==> src/rtl/result_unload_pkg.sv <==
// Shared types and constants for the result unloader.
// The header word layout is built here so RTL and docs agree on one definition.
package result_unload_pkg;

  typedef enum logic [1:0] {
    IDLE = 2'd0,
    HDR  = 2'd1,
    SEND = 2'd2
  } state_t;

  localparam logic [7:0] HDR_MAGIC   = 8'hA5;
  localparam int         FRAME_CNT_W = 16;

  function automatic logic [31:0] hdr_word(input logic [7:0] num_words,
                                           input logic [FRAME_CNT_W-1:0] cnt);
    return {HDR_MAGIC, num_words, cnt};
  endfunction

endpackage

==> src/rtl/result_unload.sv <==
// Serializes one wide PE-array result into a ready/valid stream of WORD_W-bit words, word 0 first.
// Optional header word before each frame when RESULT_UNLOAD_HDR_EN is defined.
module result_unload
  import result_unload_pkg::*;
#(
  parameter int WORD_W    = 32,
  parameter int NUM_WORDS = 8
) (
  input  logic                          clk,
  input  logic                          rst,
  input  logic [NUM_WORDS*WORD_W-1:0]   res_data_i,
  input  logic                          res_valid_i,
  output logic                          res_ready_o,
  output logic [WORD_W-1:0]             data_o,
  output logic                          data_valid_o,
  input  logic                          data_ready_i,
  output logic                          data_last_o,
  output logic                          busy_o,
  output logic [FRAME_CNT_W-1:0]        frame_cnt_o
);

  localparam int IDX_W = (NUM_WORDS > 1) ? $clog2(NUM_WORDS) : 1;
  localparam logic [IDX_W-1:0] LAST_IDX = IDX_W'(NUM_WORDS - 1);

  state_t                        state_q, state_d;
  logic [NUM_WORDS*WORD_W-1:0]   buf_q;
  logic [IDX_W-1:0]              idx_q;
  logic [FRAME_CNT_W-1:0]        cnt_q;
  logic                          ready_q;
  logic                          capture;
  logic                          word_xfer;
  logic                          frame_done;

  always_comb begin
    state_d    = state_q;
    capture    = 1'b0;
    word_xfer  = 1'b0;
    frame_done = 1'b0;
    case (state_q)
      IDLE: begin
        if (res_valid_i && ready_q) begin
          capture = 1'b1;
`ifdef RESULT_UNLOAD_HDR_EN
          state_d = HDR;
`else
          state_d = SEND;
`endif
        end
      end
      HDR: begin
        if (data_ready_i) state_d = SEND;
      end
      SEND: begin
        if (data_ready_i) begin
          word_xfer = 1'b1;
          if (idx_q == LAST_IDX) begin
            frame_done = 1'b1;
            state_d    = IDLE;
          end
        end
      end
      default: state_d = IDLE;
    endcase
  end

  // ready is registered from the next state so upstream never sees a comb path from data_ready_i
  always_ff @(posedge clk or posedge rst) begin
    if (rst) begin
      state_q <= IDLE;
      buf_q   <= '0;
      idx_q   <= '0;
      cnt_q   <= '0;
      ready_q <= 1'b1;
    end else begin
      state_q <= state_d;
      ready_q <= (state_d == IDLE);
      if (capture) begin
        buf_q <= res_data_i;
        idx_q <= '0;
      end else if (word_xfer) begin
        idx_q <= frame_done ? '0 : idx_q + 1'b1;
      end
      if (frame_done) cnt_q <= cnt_q + 1'b1;
    end
  end

  always_comb begin
    data_o       = '0;
    data_valid_o = (state_q != IDLE);
    data_last_o  = (state_q == SEND) && (idx_q == LAST_IDX);
    case (state_q)
      SEND: data_o = buf_q[WORD_W*32'(idx_q) +: WORD_W];
`ifdef RESULT_UNLOAD_HDR_EN
      HDR:  data_o = WORD_W'(hdr_word(8'(NUM_WORDS), cnt_q));
`endif
      default: data_o = '0;
    endcase
  end

  assign res_ready_o = ready_q;
  assign busy_o      = (state_q != IDLE);
  assign frame_cnt_o = cnt_q;

endmodule

==> config.mk <==
export PLATFORM = ihp-sg13g2
export DESIGN_NAME = result_unload
export DESIGN_NICKNAME = d
export VERILOG_FILES = /design/src/rtl/result_unload_pkg.sv /design/src/rtl/result_unload.sv
export SDC_FILE = /design/constraint.sdc
export NUM_CORES = 1
export LEC_CHECK = 0
export BUFFER_PORTS_ARGS = -buffer_cell sg13g2_buf_2
export CAP_MARGIN = 15
export CORE_MARGIN = 22
export CORE_UTILIZATION = 55
export DETAILED_ROUTE_END_ITERATION = 8
export GPL_TIMING_DRIVEN = 0
export PLACE_DENSITY = 0.83
export SLEW_MARGIN = 30
export SYNTH_ARGS = -nofsm -noshare
export SYNTH_HDL_FRONTEND = slang
export SYNTH_SLANG_ARGS = --single-unit
==> constraint.sdc <==
create_clock -name clk -period 14.2 [get_ports clk]
set_input_delay 0 -clock clk [delete_from_list [all_inputs] [get_ports clk]]
set_output_delay 0 -clock clk [all_outputs]
set_load 0.005 [all_outputs]
==> run summary, run 1 <==
The flow ran to the end, and the final reports show no timing, DRC or antenna violations. For this run the aggregate overflow at the end of global routing stands at 0. The setup-violating endpoint count in the final report is 0. The largest total area in the synthesized netlist belongs to dfrbpq_1. The library cell used as clock root buffer is buf_8. By startpoint and endpoint, the worst setup path is classified as reg -> out. The clock-pin transition on the worst setup and hold timing paths came out at 0.03 ns. The number of placed instances, taps included, is 1227. The number of design-rule violations left by the first detailed-router iteration is 748.

The synthesis-to-layout area growth came out at 43.01%. The number of antenna violations at the first check in global routing came out at 0. Derived from the worst setup path, the maximum achievable clock frequency is 432.6 MHz.

The maximum root-to-sink buffer count is 3. Internal power comes to 2.604 mW. The switching power total is 790.3 uW. The initial standard-cell utilization of the core came out at 0.5592.

The portion of total power attributed to combinational logic is 0.290. The total core area came out at 40680 um2. By count the netlist is led by 278 x dfrbpq_1, 256 x mux2_1, 64 x mux4_1.

The die covers 61190 um2. The type of destination of the critical path is an output port. The number of global-route vias before repair came out at 11030. The proportion of layout cells with a drive suffix above 1 is 0.2529. The number of setup buffers added after CTS came out at 0. In the global route stage, overall resource usage came out at 0.1476. Pin placement for this block handled 312 I/O pins. The number of slew-limit violations in the final report came out at 0. The latest clock arrival within the worst-skew pair is 0.32 ns. The remaining design rule violation count came out at 0. The count of buffers from port buffering came out at 310.

Among all flip-flop cells after synthesis, the most frequent one is dfrbpq_1. Entering global routing, the biggest net connects 9 pins. TritonCTS built the clock tree. The flop and latch count out of synthesis came out at 278. The die outline width came out at 247.4 um. The count of placed standard cells in the final layout, fillers left out came out at 1534. The portion of total power attributed to the clock network came out at 0.206.

The number of clock buffers inserted by TritonCTS is 44. Dividing the detail-routed wire length by the instance count gives 45.31 um. The number of vias after detailed routing came out at 10370. The total inserted antenna cells came out at 0.

The maximum vdd drop is 1.213 mV. Ranked by total cell area, the synthesized netlist is headed by dfrbpq_1 60%, mux2_1 20%, mux4_1 11%. The required time of the critical path came out at 14.20 ns. The final clock period utilization by the worst path came out at 0.1628. The tap cell count came out at 0. The filler cell count in the final layout came out at 1197.

Routability-driven placement finished with a final weighted congestion of 0.5846. The share of the Yosys chip area taken by registers is 0.5988. The area share of the leading cell type in the synthesized netlist came out at 0.5988. The number of warnings reported in the yosys synthesis log is 1. CTS saw 278 sinks. The number of H-tree levels is 3. The synthesized net count is 1075. The path class of the tightest hold or removal check is in -> async.

In this run the remaining antenna-violating nets after routing total 0. The number of vias per cell came out at 6.759. The headroom to the max-slew limit came out at 0.8028.

The count of max-cap constraint violations came out at 0. The final hold violation count came out at 0. The pre-CTS setup slack came out at 12.16 ns. The average size of a mapped cell came out at 27.91 um2. Across all setup checks in the final design, the least slack found is 11.89 ns.

The number of search-and-repair iterations in the first detailed-routing pass is 5. The total negative slack for setup checks is 0 ns. The final setup skew came out at 0.01418 ns. The biggest fanout along the worst timing path is 8. The power density normalized to cell area is 104.4 nW/um2. The post-synth design cell area came out at 22750 um2. Setup repair after global routing left no endpoint under its margin. The pin slew with the least headroom to its limit is 0.4943 ns. The share of total power dissipated in sequential elements is 0.504.

The post-DP HPWL came out at 44950 um. The count of unique library cells instantiated by Yosys came out at 26. The max-fanout violation count was 0.

Measured along the y axis, the die boundary spans 247.4 um. The arrival time at the worst endpoint came out at 2.31 ns. The first-pass GRT wire length came out at 98370 um. The final layout contains 1790 nets.

For this design the static power due to leakage is 887.5 nW. The cell row count is 53. The worst setup path is launched from a flop.

After technology mapping, the gate count stands at 815. Of the total power, the share spent switching nets is 0.2328. The time the final worst path needs with I/O delays and setup came out at 2.312 ns. In the post-synthesis netlist, the cell with the most instances is dfrbpq_1. The total routed wirelength came out at 69510 um.
[final timing paths]
path / cells past startpoint / slack [ns] / to / startpoint
worst max-delay path: 9 / 11.89 / data_o[21] / idx_q[1]$_DFFE_PP0P_
worst min-delay path: 4 / 0.22 / buf_q[64]$_DFFE_PP0P_ / rst
worst max register to register: 9 / 12.16 / buf_q[136]$_DFFE_PP0P_ / state_q[0]$_DFF_PP0_
worst min register to register: 1 / 0.28 / frame_cnt_o[15]$_DFFE_PP0P_ / frame_cnt_o[15]$_DFFE_PP0P_
max in group asynchronous: 7 / 13.03 / buf_q[197]$_DFFE_PP0P_ / rst
min in group clk: 3 / 0.25 / buf_q[123]$_DFFE_PP0P_ / res_data_i[123]
[kinds of logic after synthesis]
kind of cell | count (synthesis) | synth area share
AO/OA/AOI/OAI | 33 | 0.01316
XOR/XNOR | 19 | 0.01213
buffers and inverters | 64 | 0.02537
flip-flops | 278 | 0.5988
multiplexers | 320 | 0.3114
AND/OR/NAND/NOR | 101 | 0.03917
[power by group through the flow]
stage,Sequential (mW),Combinational (mW),Clock (mW)
final,1.71,0.985,0.698
after global routing,1.73,1.04,0.718
after CTS,1.69,0.943,0.685
after detailed placement,1.70,0.890,0
after global placement,1.71,0.848,0
after floorplan,1.67,0.633,0
[through the flow]
stage | area (um2) | total power [mW] | hold slack, ns | utilization
after global routing | 32530 | 3.492 | 0.2107 | 0.7997
after global placement | 25560 | 2.561 | 0.1544 | 0.6283
after detailed placement | 26300 | 2.586 | 0.1589 | 0.6465
after floorplan | 22750 | 2.299 | 0.1292 | -
after CTS | 32510 | 3.319 | -0.09467 | 0.7993
final | 32530 | 3.395 | 0.2190 | 0.7997
[metal layers]
metal	vias to the layer above	wire length (um)	track usage
Metal5	-	5	0
Metal4	2	4360	0.01502
Metal3	442	28660	0.2136
Metal2	5198	36490	0.3826
Metal1	4727	-	-
[cell type report]
class | instances | area (um2) | area share
plain buffers | 60 | 555.2 | 0.01707
clock buffers | 49 | 2027 | 0.06230
clock inverters | 1 | 7.258 | 0.0002231
inverters | 4 | 21.77 | 0.0006693
multi-input cells | 473 | 8549 | 0.2628
flip-flops and latches | 278 | 13620 | 0.4187
repair buffers | 669 | 7749 | 0.2382
[state kept, by name, summed over array words and instances (netlist names)]
signal,cells
buf_q,256
frame_cnt_o,16
idx_q,3
state_q,2
res_ready_o,1
[repair_timing]
action	4_1_cts	5_1_grt
resized for setup	0	0
endpoints found under the hold margin	261	1
hold buffers	256	1
[critical path, stage by stage, from the launching register on]
cell and delay [ns]:
dfrbpq_1 0.18, buf_8 0.08, buf_2 0.12, buf_1 0.36, buf_2 0.24, buf_1 0.39, mux4_1 0.28, nand2b_1 0.10
a21oi_1 0.13, buf_2 0.12
[placed cells by master, fill, tap and decap left out]
cell type      count
nand3b_1           1
buf_16            41
and3_1             1
o21ai_1            1
or2_1              2
nand2_1           38
xnor2_1           12
nor3_1             2
inv_2              1
a21oi_1           32
buf_2            333
buf_4              1
and2_1             1
buf_1            135
mux2_1           256
buf_8             11
inv_1              4
dlygate4sd3_1    257
xor2_1             7
mux4_1            64
nor2b_1            2
nand4_1            8
nand3_1            4
nor2_1             4
and4_1             3
nand2b_1          34
nor4_2             1
dfrbpq_1         278
(Power assumes the default switching activity.)
==> inputs of run 2 (changes only) <==
--- a/config.mk
+++ b/config.mk
@@ -8,10 +8,10 @@
 export BUFFER_PORTS_ARGS = -buffer_cell sg13g2_buf_2
 export CAP_MARGIN = 15
 export CORE_MARGIN = 22
-export CORE_UTILIZATION = 55
+export CORE_UTILIZATION = 49
 export DETAILED_ROUTE_END_ITERATION = 8
 export GPL_TIMING_DRIVEN = 0
-export PLACE_DENSITY = 0.83
+export PLACE_DENSITY = 0.78
 export SLEW_MARGIN = 30
 export SYNTH_ARGS = -nofsm -noshare
 export SYNTH_HDL_FRONTEND = slang
==> constraint.sdc (replaced) <==
create_clock -name clk -period 1.9 [get_ports clk]
set_input_delay 0 -clock clk [delete_from_list [all_inputs] [get_ports clk]]
set_output_delay 0 -clock clk [all_outputs]
set_load 0.005 [all_outputs]
==> run summary, run 2 (synthesis results as in run 1) <==
The total core area is 45520 um2. The die boundary height is 259.5 um. For this block, wires on Metal2 add up to 36730 um. The power density normalized to cell area came out at 773.4 nW/um2.

The last weighted congestion value of the routability-driven placer came out at 0.5891. The arrival time at the worst endpoint is 1.79 ns. The number of search-and-repair iterations in the first detailed-routing pass is 4. The final global-route overflow total came out at 0. In the layout the commonest cells are 358 x buf_2, 278 x dfrbpq_1, 257 x dlygate4sd3_1, 256 x mux2_1, 105 x buf_1.

The die outline width came out at 259.5 um. During placement, the flow inserted port buffers numbering 310. buf_q holds more flip-flops than any other register.

The latest clock arrival within the worst-skew pair came out at 0.31 ns. The clock net sink count came out at 278. The cell area after placement is 26300 um2. Clock-pin slew was measured on the worst setup and hold paths at 0.03 ns. The number of slew-limit violations in the final report is 0.

The detailed-route wire length per cell came out at 45.00 um. The endpoint identified for the worst register-to-register timing path is buf_q[142]$_DFFE_PP0P_. STA classifies the critical path endpoint as an output port.

The required time of the critical path came out at 1.90 ns. The Metal3 layer wire length in the routed design is 28640 um. The slowest stage of the critical path is the buf_1 cell. The kind of cell adding the most delay to the critical path is buffers and inverters. The register-to-register setup slack came out at 0.22 ns. Once the clock tree was built, the setup fixing pass inserted 0 buffers. The proportion of layout cells with a drive suffix above 1 came out at 0.2731. The worst hold slack came out at 0.2027 ns. 312 I/O pins were placed. The min-delay analysis places its worst path in the category in -> reg. The tool flagged a number of max-cap violations equal to 0. The post-detailed-route count of antenna-violating nets came out at 0. With fillers left out, the area of the finished cells amounts to 32630 um2. The time the final worst path needs with I/O delays and setup came out at 1.792 ns.

STA classifies the critical path startpoint as a flop. The cell row count is 56. The remaining design rule violation count came out at 0.

Summing over every cut layer, the via total after detailed routing is 10150. The setup-violating endpoint count in the final report is 0. Once layout is complete, the utilization of the core stands at 0.7169. The worst path buffer plus inverter count came out at 4. The critical path goes through buf_8 -> buf_1 -> buf_1 -> mux4_1 -> nand2_1 -> a21oi_1 -> buf_2. Following the worst setup path forward leads to its endpoint at data_o[10]. The final hold violation count came out at 0. The final clock period utilization by the worst path came out at 0.9433.

The net count of the finished layout is 1790. The tap cell count is 0. TritonCTS built the clock tree. The headroom to the max-slew limit is 0.8026.

The biggest cell delay along the critical path is 0.44 ns. The number of design-rule violations left by the first detailed-router iteration came out at 629. Setup repair after global routing left no endpoint under its margin.

In this run the critical register-to-register path is launched from state_q[0]$_DFF_PP0_. Leaving out fill and tap cells, the most frequent cell in the layout is buf_2. Counting stages on the worst path, the most repeated cell is buf_1. The number of clock buffers inserted by TritonCTS came out at 44. The most critical setup path has its startpoint at idx_q[1]$_DFFE_PP0P_.

The top achievable clock speed came out at 557.9 MHz. In this run the clock root is driven by a buf_8. The total global routing track utilization came out at 0.1316. The depth of the worst register-to-register path came out at 9. The number of global-route vias before repair came to 10750. The number of antenna violations at the first check in global routing came out at 0.

In this run the static leakage power is 1165 nW. The Metal4 wire length is 3662 um. Of all nets on the critical path, the largest fanout is 8. Relative to the synthesized area, the layout overhead comes to 43.47%.

The maximum number of pins on one net before global-route repair came out at 9. The area of the die is 67310 um2. VDD sags by at most 9.377 mV.

CTS built an H-tree with a depth of 3. The number of vias per cell is 6.619. The post-DP HPWL came out at 46100 um.

The initial standard-cell utilization of the core is 0.4997. The pin slew with the least headroom to its limit came out at 0.4949 ns. The flow ran to the end, and the final reports show no timing, DRC or antenna violations. The total inserted antenna cells is 0. The launch instance of the worst min-delay path is res_valid_i.

The max-fanout violation count came out at 0. The first-pass GRT wire length is 96740 um. The total routed wirelength came out at 69030 um. The maximum root-to-sink buffer count is 3. The flip-flop count of the largest register after layout came out at 256. The final setup skew came out at 0.01179 ns.

The cell depth of the worst setup path is 7. The critical path in this run is classified as reg -> out.
==> run 2: changes by cell type in the layout (fill, tap and decap cells not counted) <==
cell / delta
buf_1: -30
buf_2: +25
buf_4: +3
buf_8: +2
inv_1: -1
inv_4: +1
==> run 2: worst reg2reg max path, delay by kind of cell, from the launching register on <==
kind	cells	stage delay [ns]
muxes	1	0.22
and+or+nand+nor	2	0.25
buffers and inverters	6	0.90
DFF	1	0.19
==> run 2: through the flow <==
stage | TNS (ns) | worst slack (ns) | cells | power, mW
after floorplan | 0 | 0.4756 | 815 | 17.05
after global placement | -19.96 | -0.1952 | 1125 | 19.04
after detailed placement | -8.645 | -0.1752 | 1227 | 19.37
after CTS | 0 | 0.006934 | 1533 | 24.89
after global routing | 0 | 0.008002 | 1534 | 26.03
final | 0 | 0.1077 | 1534 | 25.24
==> run 2: power by group <==
group | internal, mW | switching (mW)
logic | 4.43 | 2.87
clock network | 3.40 | 1.81
registers | 11.7 | 1.06
total | 19.5 | 5.74
==> run 2: area by class of cell <==
cell class | count | area, um2
Multi-Input combinational cell | 473 | 8549
Buffer | 60 | 557.0
Timing Repair Buffer | 669 | 7847
Clock buffer | 49 | 2027
Inverter | 4 | 27.22
Sequential cell | 278 | 13620
Fill cell | 1674 | 12890
Clock inverter | 1 | 7.258
==> run 2: worst min path at each step <==
| stage | slack [ns] | to | depth (start not counted) |
|---|---|---|---|
| floorplan | 0.13 | buf_q[0]$_DFFE_PP0P_ | 1 |
| global placement | 0.15 | state_q[0]$_DFF_PP0_ | 2 |
| detailed placement | 0.16 | state_q[0]$_DFF_PP0_ | 2 |
| CTS | -0.1 | buf_q[193]$_DFFE_PP0P_ | 2 |
| global route | 0.20 | buf_q[104]$_DFFE_PP0P_ | 6 |
| finish | 0.20 | buf_q[104]$_DFFE_PP0P_ | 6 |
==> run 2: metal layers <==
layer	vias up	GRT usage	part of all wire
Metal5	-	0	0
Metal4	0	0.01285	0.053
Metal3	378	0.1934	0.41
Metal2	5067	0.3371	0.53
Metal1	4709	-	-
==> run 2: repair_timing <==
action	CTS	global route
endpoints found under the hold margin	261	1
endpoints found under the setup margin	150	116
hold buffers	256	1
resized for setup	21	16
